<file path="src/rtl/gravity_led_animator.sv">
// Free-fall LED animator: a ticked time ramp t is squared to a distance and shown as one lit LED.
// Supports waterfall (wrap to top) and bounce (retrace upward) motion.
module gravity_led_animator #(
  parameter int unsigned TICK_DIV = 381,
  parameter int unsigned T_BITS   = 17,
  parameter int unsigned N_LEDS   = 16,
  parameter int unsigned P_BITS   = $clog2(N_LEDS)
) (
  input  logic              CLK100MHZ,
  input  logic              reset,
  input  logic              run,
  input  logic              mode,
  output logic [N_LEDS-1:0] LED,
  output logic [P_BITS-1:0] pos,
  output logic [T_BITS-1:0] t_out,
  output logic              hit
);

  localparam int unsigned       TB_W    = (TICK_DIV > 1) ? $clog2(TICK_DIV) : 1;
  localparam int unsigned       SQ_W    = 2 * T_BITS;
  localparam logic [TB_W-1:0]   TB_LAST = TB_W'(TICK_DIV - 1);
  localparam logic [T_BITS-1:0] T_MAX   = '1;

  typedef enum logic {UP, DOWN} dir_t;

  dir_t              state, state_next;
  logic [TB_W-1:0]   tb_cnt;
  logic              tick;
  logic [T_BITS-1:0] t_next;
  logic              hit_next;
  logic [SQ_W-1:0]   tsq;
  logic              sq_valid;

  assign tick = run && (tb_cnt == TB_LAST);

  always_ff @(posedge CLK100MHZ) begin
    if (reset) begin
      tb_cnt <= '0;
    end else if (run) begin
      tb_cnt <= tick ? '0 : tb_cnt + 1'b1;
    end
  end

  always_comb begin
    state_next = state;
    t_next     = t_out;
    if (tick) begin
      unique case (state)
        UP: begin
          if (t_out != T_MAX) begin
            t_next = t_out + 1'b1;
          end else if (mode) begin
            t_next     = T_MAX - 1'b1;
            state_next = DOWN;
          end else begin
            t_next = '0;
          end
        end
        DOWN: begin
          // Leaving bounce mode resumes the fall immediately rather than stalling t.
          if (!mode || t_out == '0) begin
            t_next     = t_out + 1'b1;
            state_next = UP;
          end else begin
            t_next = t_out - 1'b1;
          end
        end
      endcase
    end
    hit_next = tick && (t_next == T_MAX);
  end

  always_ff @(posedge CLK100MHZ) begin
    if (reset) begin
      state <= UP;
      t_out <= '0;
      hit   <= 1'b0;
    end else begin
      state <= state_next;
      t_out <= t_next;
      hit   <= hit_next;
    end
  end

  // sq_valid keeps LED dark until tsq holds a square computed after reset.
  always_ff @(posedge CLK100MHZ) begin
    if (reset) begin
      tsq      <= '0;
      sq_valid <= 1'b0;
      pos      <= '0;
      LED      <= '0;
    end else begin
      tsq      <= SQ_W'(t_out) * SQ_W'(t_out);
      sq_valid <= 1'b1;
      pos      <= tsq[SQ_W-1 -: P_BITS];
      LED      <= sq_valid ? (N_LEDS'(1) << tsq[SQ_W-1 -: P_BITS]) : '0;
    end
  end

endmodule

</file>
<file path="config.mk">
export PLATFORM = asap7
export DESIGN_NAME = gravity_led_animator
export DESIGN_NICKNAME = d
export VERILOG_FILES = /design/src/rtl/gravity_led_animator.sv
export SDC_FILE = /design/constraint.sdc
export NUM_CORES = 1
export LEC_CHECK = 0
export ABC_CLOCK_PERIOD_IN_PS = 2740
export BUFFER_PORTS_ARGS = -buffer_cell BUFx3_ASAP7_75t_R
export CORE_MARGIN = 1.2
export CORE_UTILIZATION = 50
export CORNER = TC
export DETAILED_ROUTE_END_ITERATION = 8
export GPL_TIMING_DRIVEN = 0
export PLACE_DENSITY = 0.69
export SLEW_MARGIN = 20
export SYNTH_ARGS = -nofsm -noshare
export SYNTH_HDL_FRONTEND = slang
export SYNTH_SLANG_ARGS = --single-unit
</file>
<file path="constraint.sdc">
# times in ps, capacitances in fF
create_clock -name CLK100MHZ -period 2740 [get_ports CLK100MHZ]
set_clock_uncertainty 20 [all_clocks]
set_input_delay 548 -clock CLK100MHZ [delete_from_list [all_inputs] [get_ports CLK100MHZ]]
set_output_delay 548 -clock CLK100MHZ [all_outputs]
set_load 1 [all_outputs]
</file>
==> metrics, run 1 <==
status completed; Overall Global Routing Usage 9.125%; GR peak layer M2; drt total wl 2.467 mm; fill cell count 1387; reg2reg end tsq[32]$_SDFF_PP0_; Synth Instances between 1k and 1.5k; final setup violation count 0; type of the most critical hold path register to register; CORE AREA 246.9 um^2; Syn Nets roughly 1.2k; Root Buffer BUFx4; WP data required 2779 ps; FF-to-FF path depth 26; Final Core Density 54.02%; Die Wd 18.25 um; peak fanout along the critical path 10; ANT nets after route 0; distinct cell type count after synthesis between 40 and 50; area taken by multi-input logic gates 95.64 um^2; Synth area leader FAx1; sequential fraction of the synthesis area 12.30%; drt pass-1 iters 4; RSZ-0062 raised after global routing false; Clock Sinks 53; Post-synth top cells 221 x INVx1, 125 x NOR2x1, 103 x FAx1, 87 x XNOR2x2, 55 x MAJx2; Layout area overhead 6.149%; CTS Buf Count 5; num ports 42; mean routed wirelength per cell just under 2 um; Worst Hold Path EP tb_cnt[8]$_SDFFE_PP0P_; total number of yosys warnings 1; Post-Syn Area 125.7 um^2; via count about 8.8k; Slew Limit Fails 0; M4 usage around 1.3%; fin crit period between 1000 and 1500 ps; hold buffer count at CTS 0; CTS tree done; Final Hold Viols 0; Worst Setup Slack post-DPL 1705 ps; Rows 58; crit end category register; Slew Limit Headroom 52.72%; chip height around 18 um; worst slew pin tran between 150 and 200 ps; synthesized flop and latch total 53; postcts setup bufs 0; GR M3 Demand/Resource approximately 20%; Reg2Reg Launch Point t_out[11]$_SDFF_PP0_; total gr overflow 0; Final Cycle Share between 30% and 40%; PostCTS Resize Cnt 0; Syn Area/Cell ~0.11 um^2; vias per inst 6.915; cell with the most instances after synthesis INVx1; ys async rst share 0%; Hold Path Origin tb_cnt[8]$_SDFFE_PP0P_; Iter 0 DRT Violations 257; Final #Nets between 1k and 1.5k; non-filler cells, final 1267; Top FF cell, synth DFFHQNx1; Starting Density between 50 and 60%; VDD IR-drop max 0.3351 mV; post-route setup TNS 0 ps; Fmax achieved 0.9667 GHz; MaxCap Viol Count 0; largest net degree at the start of global routing 17; Final WS setup 1706 ps; global-route wire length before repair 4.098 mm; reg-to-reg slack, setup 1706 ps; Clock transition at path regs 31 ps; H-Tree Depth 2; die area 333.2 um^2; I/O Buffers 41; hold path depth 1; CP Class register to register; FF+latch area 15.45 um^2; leakage 148.1 nW; WP data arrival 1073 ps; PD cells 269.2 mW/mm^2; Worst-Skew Late Latency 60 ps; GPL Wtd Cong 0.5805; Inserted Diodes 0; CP startpoint kind register; Residual DRC 0; share of layout cells above drive strength 1 a little over a third; Final HPWL DP 2.081 mm; GR Layer Usage M2 21.52%; post-synth top area share 16.73%; top cells by area, synth FAx1 17%, DFFHQNx1 12%, XNOR2x2 11%, NOR2x1 8.7%, INVx1 7.7%; vias in the first global route 8403; dpl cells 1259; clock buffer depth 2
worst max path at each step:
stage / startpoint / end / slack [ps] / cells after the start
6_report: t_out[11]$_SDFF_PP0_ / tsq[32]$_SDFF_PP0_ / 1706 / 26
5_1_grt: t_out[11]$_SDFF_PP0_ / tsq[32]$_SDFF_PP0_ / 1651 / 26
4_1_cts: t_out[11]$_SDFF_PP0_ / tsq[32]$_SDFF_PP0_ / 1700 / 26
3_5_place_dp: t_out[11]$_SDFF_PP0_ / tsq[32]$_SDFF_PP0_ / 1705 / 26
3_3_place_gp: t_out[11]$_SDFF_PP0_ / tsq[31]$_SDFF_PP0_ / 1707 / 26
2_1_floorplan: t_out[11]$_SDFF_PP0_ / tsq[31]$_SDFF_PP0_ / 1787 / 26
power by group:
group	switching (W)	total, W	internal [W]
clock	0.00000756	0.0000116	0.00000408
sequential	0.000000130	0.0000230	0.0000228
combinational	0.000000699	0.00000128	0.000000450
cell type report:
type	count	area share [%]
buffer	58	3.498
clock buffer	6	0.4372
clock inverter	2	0.1312
inverter	225	7.422
multi-input combinational	766	71.70
sequential	53	11.59
tap	116	2.536
timing repair buffer	41	2.689
worst max-delay path, stage by stage (launching register included):
cell      delay (ps)
DFFHQNx1          54
BUFx2             30
BUFx2             44
BUFx2             52
BUFx2             52
NOR2x1            34
XOR2x2            44
XNOR2x2           38
FAx1              41
INVx1             20
FAx1              42
INVx1             19
FAx1              39
INVx1             19
FAx1              57
INVx1             18
FAx1              86
XNOR2x2           50
OR5x1             44
OA21x2            19
AO21x1            25
NAND2x1           16
OA211x2           29
NOR3x1            17
OR5x1             64
AND3x1            25
OR3x1             29
cell families (layout without fill, tap and decap cells):
kind of cell | Yosys count | count (layout) | synth area share [%]
flops | 53 | 53 | 12.30
xor+xnor | 120 | 120 | 15.33
fa+ha+maj | 158 | 158 | 22.47
simple gates | 351 | 351 | 26.07
buf+inv | 283 | 332 | 11.59
compound gates | 137 | 137 | 12.24
flip-flops by register name, summed over array words and instances, names as in the netlist:
name / flops
sq_valid: 1
LED: 16
tb_cnt: 9
state: 1
tsq: 4
t_out: 17
hit: 1
pos: 4
cell usage in the layout, fill, tap and decap left out, drive strengths merged, types with 5 or more instances in the layout:
cell type,instances
AND3,47
OR5,5
OA21,25
AO221,5
AND5,7
AOI22,5
OR3,26
FA,103
NOR2,126
INV,227
AND4,18
NAND2,44
BUF,105
MAJ,55
AND2,39
AOI21,14
XNOR2,88
OAI21,11
AO21,46
OA211,12
OR2,24
XOR2,32
OR4,10
DFFHQN,53
through the flow:
step / hold WS (ps) / total power (W) / area [um^2]
6_report: 38.01 / 0.00003591 / 133.4
3_5_place_dp: 38.04 / 0.00002528 / 132.6
2_1_floorplan: 36.17 / 0.00002492 / 125.7
5_1_grt: 41.99 / 0.00003691 / 133.4
4_1_cts: 38.35 / 0.00003614 / 133.4
3_3_place_gp: 38.98 / 0.00002528 / 132.6
routing by layer:
metal	wire [um]	part of all wire [%]	vias up
M7	0	0	-
M6	0	0	0
M5	23	0.93	0
M4	191	7.7	41
M3	1318	53	416
M2	934	38	4975
M1	-	-	3329
Power figures use the tool's default switching activity.
==> run 2, diff against run 1 <==
Settings changed: ABC_CLOCK_PERIOD_IN_PS 2740 to 980.
Clock period 2740 ps to 980 ps, I/O delays scaled along.
==> run 2 against run 1 <==
  * Cell area about the same
  * Flip-flop and latch count unchanged
  * Global-route usage about the same
  * Via count decreased by 0.71%
  * Combinational power increased to 2.6 times the previous value
  * Utilization about the same
  * Sequential power increased to 2.8 times the previous value
  * Critical endpoint unchanged
  * Highest routed layer unchanged
==> metrics, run 2 (synthesis results as in run 1) <==
status completed; Sw Pwr 0.00002335 W (+180%); peak fanout along the critical path 10 (unchanged); drt total wl 2.431 mm (-1.5%); Switching Share 23.34% (about the same); reg-to-reg slack, setup 45 ps (-1660 ps); Slew Limit Headroom 52.74% (about the same); Clock Sinks 53 (unchanged); Die Wd 18.25 um (unchanged); FF+latch area 15.45 um^2 (unchanged); Clock transition at path regs 31 ps (about the same); hold buffer count at CTS 0 (unchanged); vias in the first global route 8415 (+0.14%); Starting Density 50.89% (unchanged); Largest register FFs 17 (unchanged); Worst-Skew Late Latency 60 ps (about the same); clock buffer depth 2 (unchanged); commonest non-fill, non-tap cell in the layout INVx1; CP max stage cell DFFHQNx1; worst slew pin tran 151.2 ps (-0.06392 ps); Placement Cell Area 132.6 um^2 (unchanged); MaxCap Viol Count 0 (unchanged); chip height 18.25 um (unchanged); ANT nets after route 0 (unchanged); Seq pwr share 64.2% (+0.2 points); Layout area overhead 6.207% (about the same); CP startpoint kind register; post-route setup TNS 0 ps (unchanged); WP data required 1019 ps (-1760 ps); Inserted Diodes 0 (unchanged); Final Core Density 54.05% (about the same); total gr overflow 0 (unchanged); num ports 42 (unchanged); Rows 58 (unchanged); Final Hold Viols 0 (unchanged); CORE AREA 246.9 um^2 (unchanged); WP data arrival 973 ps (-100 ps); fill cell count 1380 (-0.50%); commonest non-fill, non-tap cells in the layout 221 x INVx1, 125 x NOR2x1, 103 x FAx1; Max stage delay on crit path 73 ps (-14 ps); Final #Nets 1253 (-0.32%); Top reg by flops t_out; Residual DRC 0 (unchanged); Overall Global Routing Usage 9.077% (-0.049 points); Final Cycle Share 95.37% (+58 points); Root Buffer BUFx4; power share of the combinational group 3.3% (-0.3 points); final setup violation count 0 (unchanged); critical path cell sequence BUFx2 > BUFx2 > NOR2x1 > XNOR2x2 > XOR2x2 > FAx1 > FAx1 > INVx1 > FAx1 > INVx1 > FAx1 > INVx1 > FAx1 > XNOR2x2 > OR5x1 > OA21x2 > AO21x1 > NAND2x1 > OA211x2 > NOR3x1 > OR5x1 > AND3x1 > OR3x1; share of layout cells above drive strength 1 34.70% (-0.23 points); VDD IR-drop max 0.9366 mV (+180%); type of the most critical hold path register to register; I/O Buffers 41 (unchanged); area taken by multi-input logic gates 95.64 um^2 (unchanged); mean routed wirelength per cell 1.925 um (-1.1%); largest registers t_out: 17 flops, LED: 16 flops, tb_cnt: 9 flops; via count 8699 (-0.71%); global-route wire length before repair 4.088 mm (-0.24%); crit-path leading delay family adder cells; crit end category register; GPL Wtd Cong 0.5805 (unchanged); largest net degree at the start of global routing 20 (+3); Slew Limit Fails 0 (unchanged); Fmax achieved 1.070 GHz (+11%); Worst Path Buf+Inv 5 (-3); Final Instance Area 133.5 um^2 (about the same); Most Frequent Cell on Critical Path FAx1; die area 333.2 um^2 (unchanged); CTS tree done; Iter 0 DRT Violations 238 (-7.4%); vias per inst 6.888 (-0.39%); Final HPWL DP 2.081 mm (unchanged); Clk network pwr share 32.4% (about the same); CTS Buf Count 5 (unchanged); PD cells 749.4 mW/mm^2 (+180%); CP Class register to register; leakage 148.9 nW (+0.54%); drt pass-1 iters 4 (unchanged); fin crit period 934.6 ps (-99.86 ps); H-Tree Depth 2 (unchanged); Int Pwr 0.00007652 W (+180%)
## run 2: layer usage
metal	vias up	global-route usage [%]	wire length, um
M6	0	0	0
M5	0	0.8084	23
M1	3320	-	-
M4	43	1.322	185
M3	384	19.99	1290
M2	4952	21.39	931
M7	-	0	0
## run 2: repair_timing
| item | 4_1_cts | 5_1_grt |
|---|---|---|
| setup buffers | 4 | 0 |
| setup endpoints to repair | 3 | 3 |
| gates resized for setup | 1 | 15 |
| pin swaps | 4 | 3 |
## run 2: layout make-up
class / instances / share of cell area, %
clock inverters: 2 / 0.1311
multi-input cells: 766 / 71.66
flip-flops and latches: 53 / 11.58
inverters: 225 / 7.418
clock buffers: 6 / 0.4370
repair buffers: 45 / 2.950
well taps: 116 / 2.534
plain buffers: 50 / 3.288
## run 2: metrics by stage
step	instances	worst slack, ps	hold WS (ps)	total power [W]
finish	1263	45.40	38.12	0.0001000
global route	1263	-0.01843	41.99	0.0001029
CTS	1270	5.131	38.35	0.0001008
detailed placement	1259	-55.21	38.04	0.00007042
global placement	1259	-52.68	38.98	0.00007041
floorplan	1102	26.54	36.17	0.00006941
## run 2: worst paths after layout
path | endpoint | cells past startpoint | startpoint
setup reg to reg | tsq[32]$_SDFF_PP0_ | 23 | t_out[5]$_SDFF_PP0_
hold / removal | tb_cnt[8]$_SDFFE_PP0P_ | 1 | tb_cnt[8]$_SDFFE_PP0P_
setup / recovery | tsq[32]$_SDFF_PP0_ | 23 | t_out[5]$_SDFF_PP0_
hold reg to reg | tb_cnt[8]$_SDFFE_PP0P_ | 1 | tb_cnt[8]$_SDFFE_PP0P_
## run 2: power groups by stage
stage,logic (W),registers (W),clock network [W]
after floorplan,0.00000236,0.0000670,0
after global placement,0.00000334,0.0000671,0
after detailed placement,0.00000335,0.0000671,0
after CTS,0.00000336,0.0000642,0.0000332
after global routing,0.00000351,0.0000642,0.0000352
final,0.00000335,0.0000642,0.0000325
## run 2: worst reg2reg max path, delay by kind of cell, from the launching register on
kind,cells,stage delay (ps)
AOI/OAI and AO/OA,3,74
xor gates and xnor gates,3,126
adders and majority gates,5,266
buffers and inverters,5,151
DFF,1,73
and+or+nand+nor,7,225
==> run 3, diff against run 2 <==
Settings changed: ABC_CLOCK_PERIOD_IN_PS 980 to 790, GPL_TIMING_DRIVEN 0 to default, PLACE_DENSITY 0.69 to 0.72.
Clock period 980 ps to 790 ps, I/O delays scaled along.
==> run 3 against run 2 <==
  * Combinational power is 16% higher
  * Largest cell class unchanged
  * Cell area increased by 8.4%
  * Final cell count increased by 8.3%
  * First-iteration DRC count fell by 27%
  * Sequential share of layout area down 0.90 points
  * Hold slack improved by 0.48 ps
  * Register-to-register slack got worse by 99 ps
  * Routed wire length up 0.21%
  * The run now ends with negative setup slack unresolved
  * Non-clock buffer count grew 105
  * Flip-flop and latch count stayed put
==> metrics, run 3 (synthesis results as in run 1) <==
Seq pwr share 58.9% (-5.3 points); DR top layer M5; Die Wd 18.25 um (unchanged); Most Frequent Cell on Critical Path FAx1; share of layout cells above drive strength 1 41.29% (+6.6 points); Final Instance Area 144.7 um^2 (+8.4%); CTS tree done; power share of the combinational group 2.9% (-0.4 points); via count 9142 (+5.1%); fill cell count 1319 (-4.4%); Overall Global Routing Usage 8.962% (-0.11 points); CTS Buf Count 5 (unchanged); Starting Density 50.89% (unchanged); num ports 42 (unchanged); type of the most critical hold path register to register; Clock Sinks 53 (unchanged); worst slew pin tran 205.4 ps (+54.18 ps); Final Hold Viols 0 (unchanged); Sw Pwr 0.00002793 W (+20%); Int Pwr 0.0001072 W (+40%); PD cells 935.3 mW/mm^2 (+25%); Design Power 0.0001353 W (+35%); M3 WL 1.289 mm (about the same); CORE AREA 246.9 um^2 (unchanged); drt total wl 2.436 mm (+0.21%); Largest register FFs 17 (unchanged); hold path depth 1 (unchanged); Clk network pwr share 38.2% (+5.8 points); Iter 0 DRT Violations 173 (-27%); Rows 58 (unchanged); WL M4 176 um (-4.9%); Final #Nets 1358 (+8.4%); critical path cell sequence BUFx3 > NOR2x2 > XNOR2x2 > XOR2x2 > FAx1 > FAx1 > INVx1 > FAx1 > INVx1 > FAx1 > INVx1 > FAx1 > BUFx3 > XNOR2x2 > OR5x1 > OA21x2 > AO21x1 > NAND2x1 > OA211x2 > NOR3x1 > OR5x1 > AOI21x1 > OA21x2; CP max stage cell DFFHQNx1; Inserted Diodes 0 (unchanged); Max stage delay on crit path 70 ps (-2 ps); violated checks negative setup slack; Final HPWL DP 2.082 mm (about the same); Reg2Reg Launch Point t_out[6]$_SDFF_PP0_; Slew Limit Fails 0 (unchanged); vias per inst 6.683 (-3.0%); FF-to-FF path depth 23 (unchanged); wl on M2 946 um (+1.6%); commonest non-fill, non-tap cells in the layout 217 x INVx1, 182 x BUFx3, 115 x NOR2x1; status finished, violations left; global-route wire length before repair 4.065 mm (-0.56%); Final WS setup -53.84 ps (-99.24 ps); total gr overflow 0 (unchanged); VDD IR-drop max 1.544 mV (+65%); commonest non-fill, non-tap cell in the layout INVx1; Fmax achieved 1.185 GHz (+11%); reg2reg end tsq[31]$_SDFF_PP0_; leakage 176.1 nW (+18%); Final Cycle Share 106.8% (+11 points); fin crit period 843.8 ps (-90.76 ps); Slew Limit Headroom 35.81% (-17 points); chip height 18.25 um (unchanged); Top reg by flops t_out; WP data required 819 ps (-200 ps); reg-to-reg slack, setup -54 ps (-99 ps); MaxCap Viol Count 0 (unchanged); Placement Cell Area 142.3 um^2 (+7.3%); CP startpoint kind register; Clock transition at path regs 29 ps (-2 ps); peak fanout along the critical path 6 (-4); CP Class register to register; I/O Buffers 41 (unchanged); RSZ-0062 raised after global routing true; Residual DRC 0 (unchanged); WP data arrival 873 ps (-101 ps); vias in the first global route 8566 (+1.8%); Root Buffer BUFx4; mean routed wirelength per cell 1.781 um (-7.5%); GPL Wtd Cong 0.5807 (about the same); die area 333.2 um^2 (unchanged); largest registers t_out: 17 flops, LED: 16 flops, tb_cnt: 9 flops; ANT nets after route 0 (unchanged); Worst-Skew Late Latency 61 ps (about the same); largest net degree at the start of global routing 26 (+30%); final setup violation count 3 (+3); Switching Share 20.64% (-2.7 points); Worst Hold Path EP tb_cnt[8]$_SDFFE_PP0P_; clock buffer depth 2 (unchanged); crit end category register; H-Tree Depth 2 (unchanged); Hold Path Origin tb_cnt[8]$_SDFFE_PP0P_; Layout area overhead 15.12%; hold buffer count at CTS 0 (unchanged); drt pass-1 iters 3 (-1)
run 3: per-stage QoR:
stage	hold WS, ps	worst slack (ps)	instances	util (%)	TNS, ps
floorplan	36.17	-73.64	1102	-	-223.0
global placement	39.57	-64.44	1348	57.61	-199.9
detailed placement	38.08	-72.15	1348	57.61	-226.6
CTS	38.63	-53.18	1363	58.35	-149.3
global route	39.85	-86.31	1368	58.59	-277.1
finish	38.60	-53.84	1368	58.59	-148.0
run 3: area by class of cell:
type	instances	area, um^2	area share (%)
Timing Repair Buffer	200	18.55	12.82
Sequential cell	53	15.45	10.68
Multi-Input combinational cell	766	96.23	66.52
Inverter	225	9.958	6.884
Clock buffer	8	1.094	0.7559
Tap cell	116	3.383	2.338
run 3: power by group through the flow:
stage                     sequential [W]   clock, W  combinational, W
after CTS                      0.0000797  0.0000523        0.00000387
final                          0.0000797  0.0000517        0.00000387
after global placement         0.0000832          0        0.00000382
after detailed placement       0.0000832          0        0.00000384
after global routing           0.0000797  0.0000544        0.00000405
after floorplan                0.0000832          0        0.00000291
run 3: worst max-delay path by stage:
stage	start	endpoint	slack (ps)
final	t_out[6]$_SDFF_PP0_	tsq[31]$_SDFF_PP0_	-54
after global routing	t_out[6]$_SDFF_PP0_	tsq[31]$_SDFF_PP0_	-86
after CTS	t_out[6]$_SDFF_PP0_	tsq[31]$_SDFF_PP0_	-53
after detailed placement	t_out[13]$_SDFF_PP0_	tsq[31]$_SDFF_PP0_	-72
after global placement	t_out[13]$_SDFF_PP0_	tsq[31]$_SDFF_PP0_	-64
after floorplan	t_out[6]$_SDFF_PP0_	tsq[32]$_SDFF_PP0_	-74
run 3: worst max-delay path: cells and delay by family (launching register included):
family          cells  cell delay (ps)
fa+ha+maj           5              253
simple gates        5              142
buf+inv             5              118
compound gates      5              114
xor+xnor            3              111
flops               1               70
run 3: timing repair:
| item | 4_1_cts | 5_1_grt |
|---|---|---|
| endpoints found under the setup margin | 4 | 4 |
| pin swaps | 19 | 17 |
| hold endpoints to repair | 0 | 0 |
| gates resized for setup | 2 | 4 |
| cloned | 0 | 0 |
| setup buffers | 7 | 5 |
run 3: metal layers:
layer | global-route usage, % | vias to the layer above
M6 | 0 | 0
M7 | 0 | -
M1 | - | 3533
M4 | 1.172 | 36
M5 | 0.9986 | 0
M3 | 19.19 | 389
M2 | 21.74 | 5184
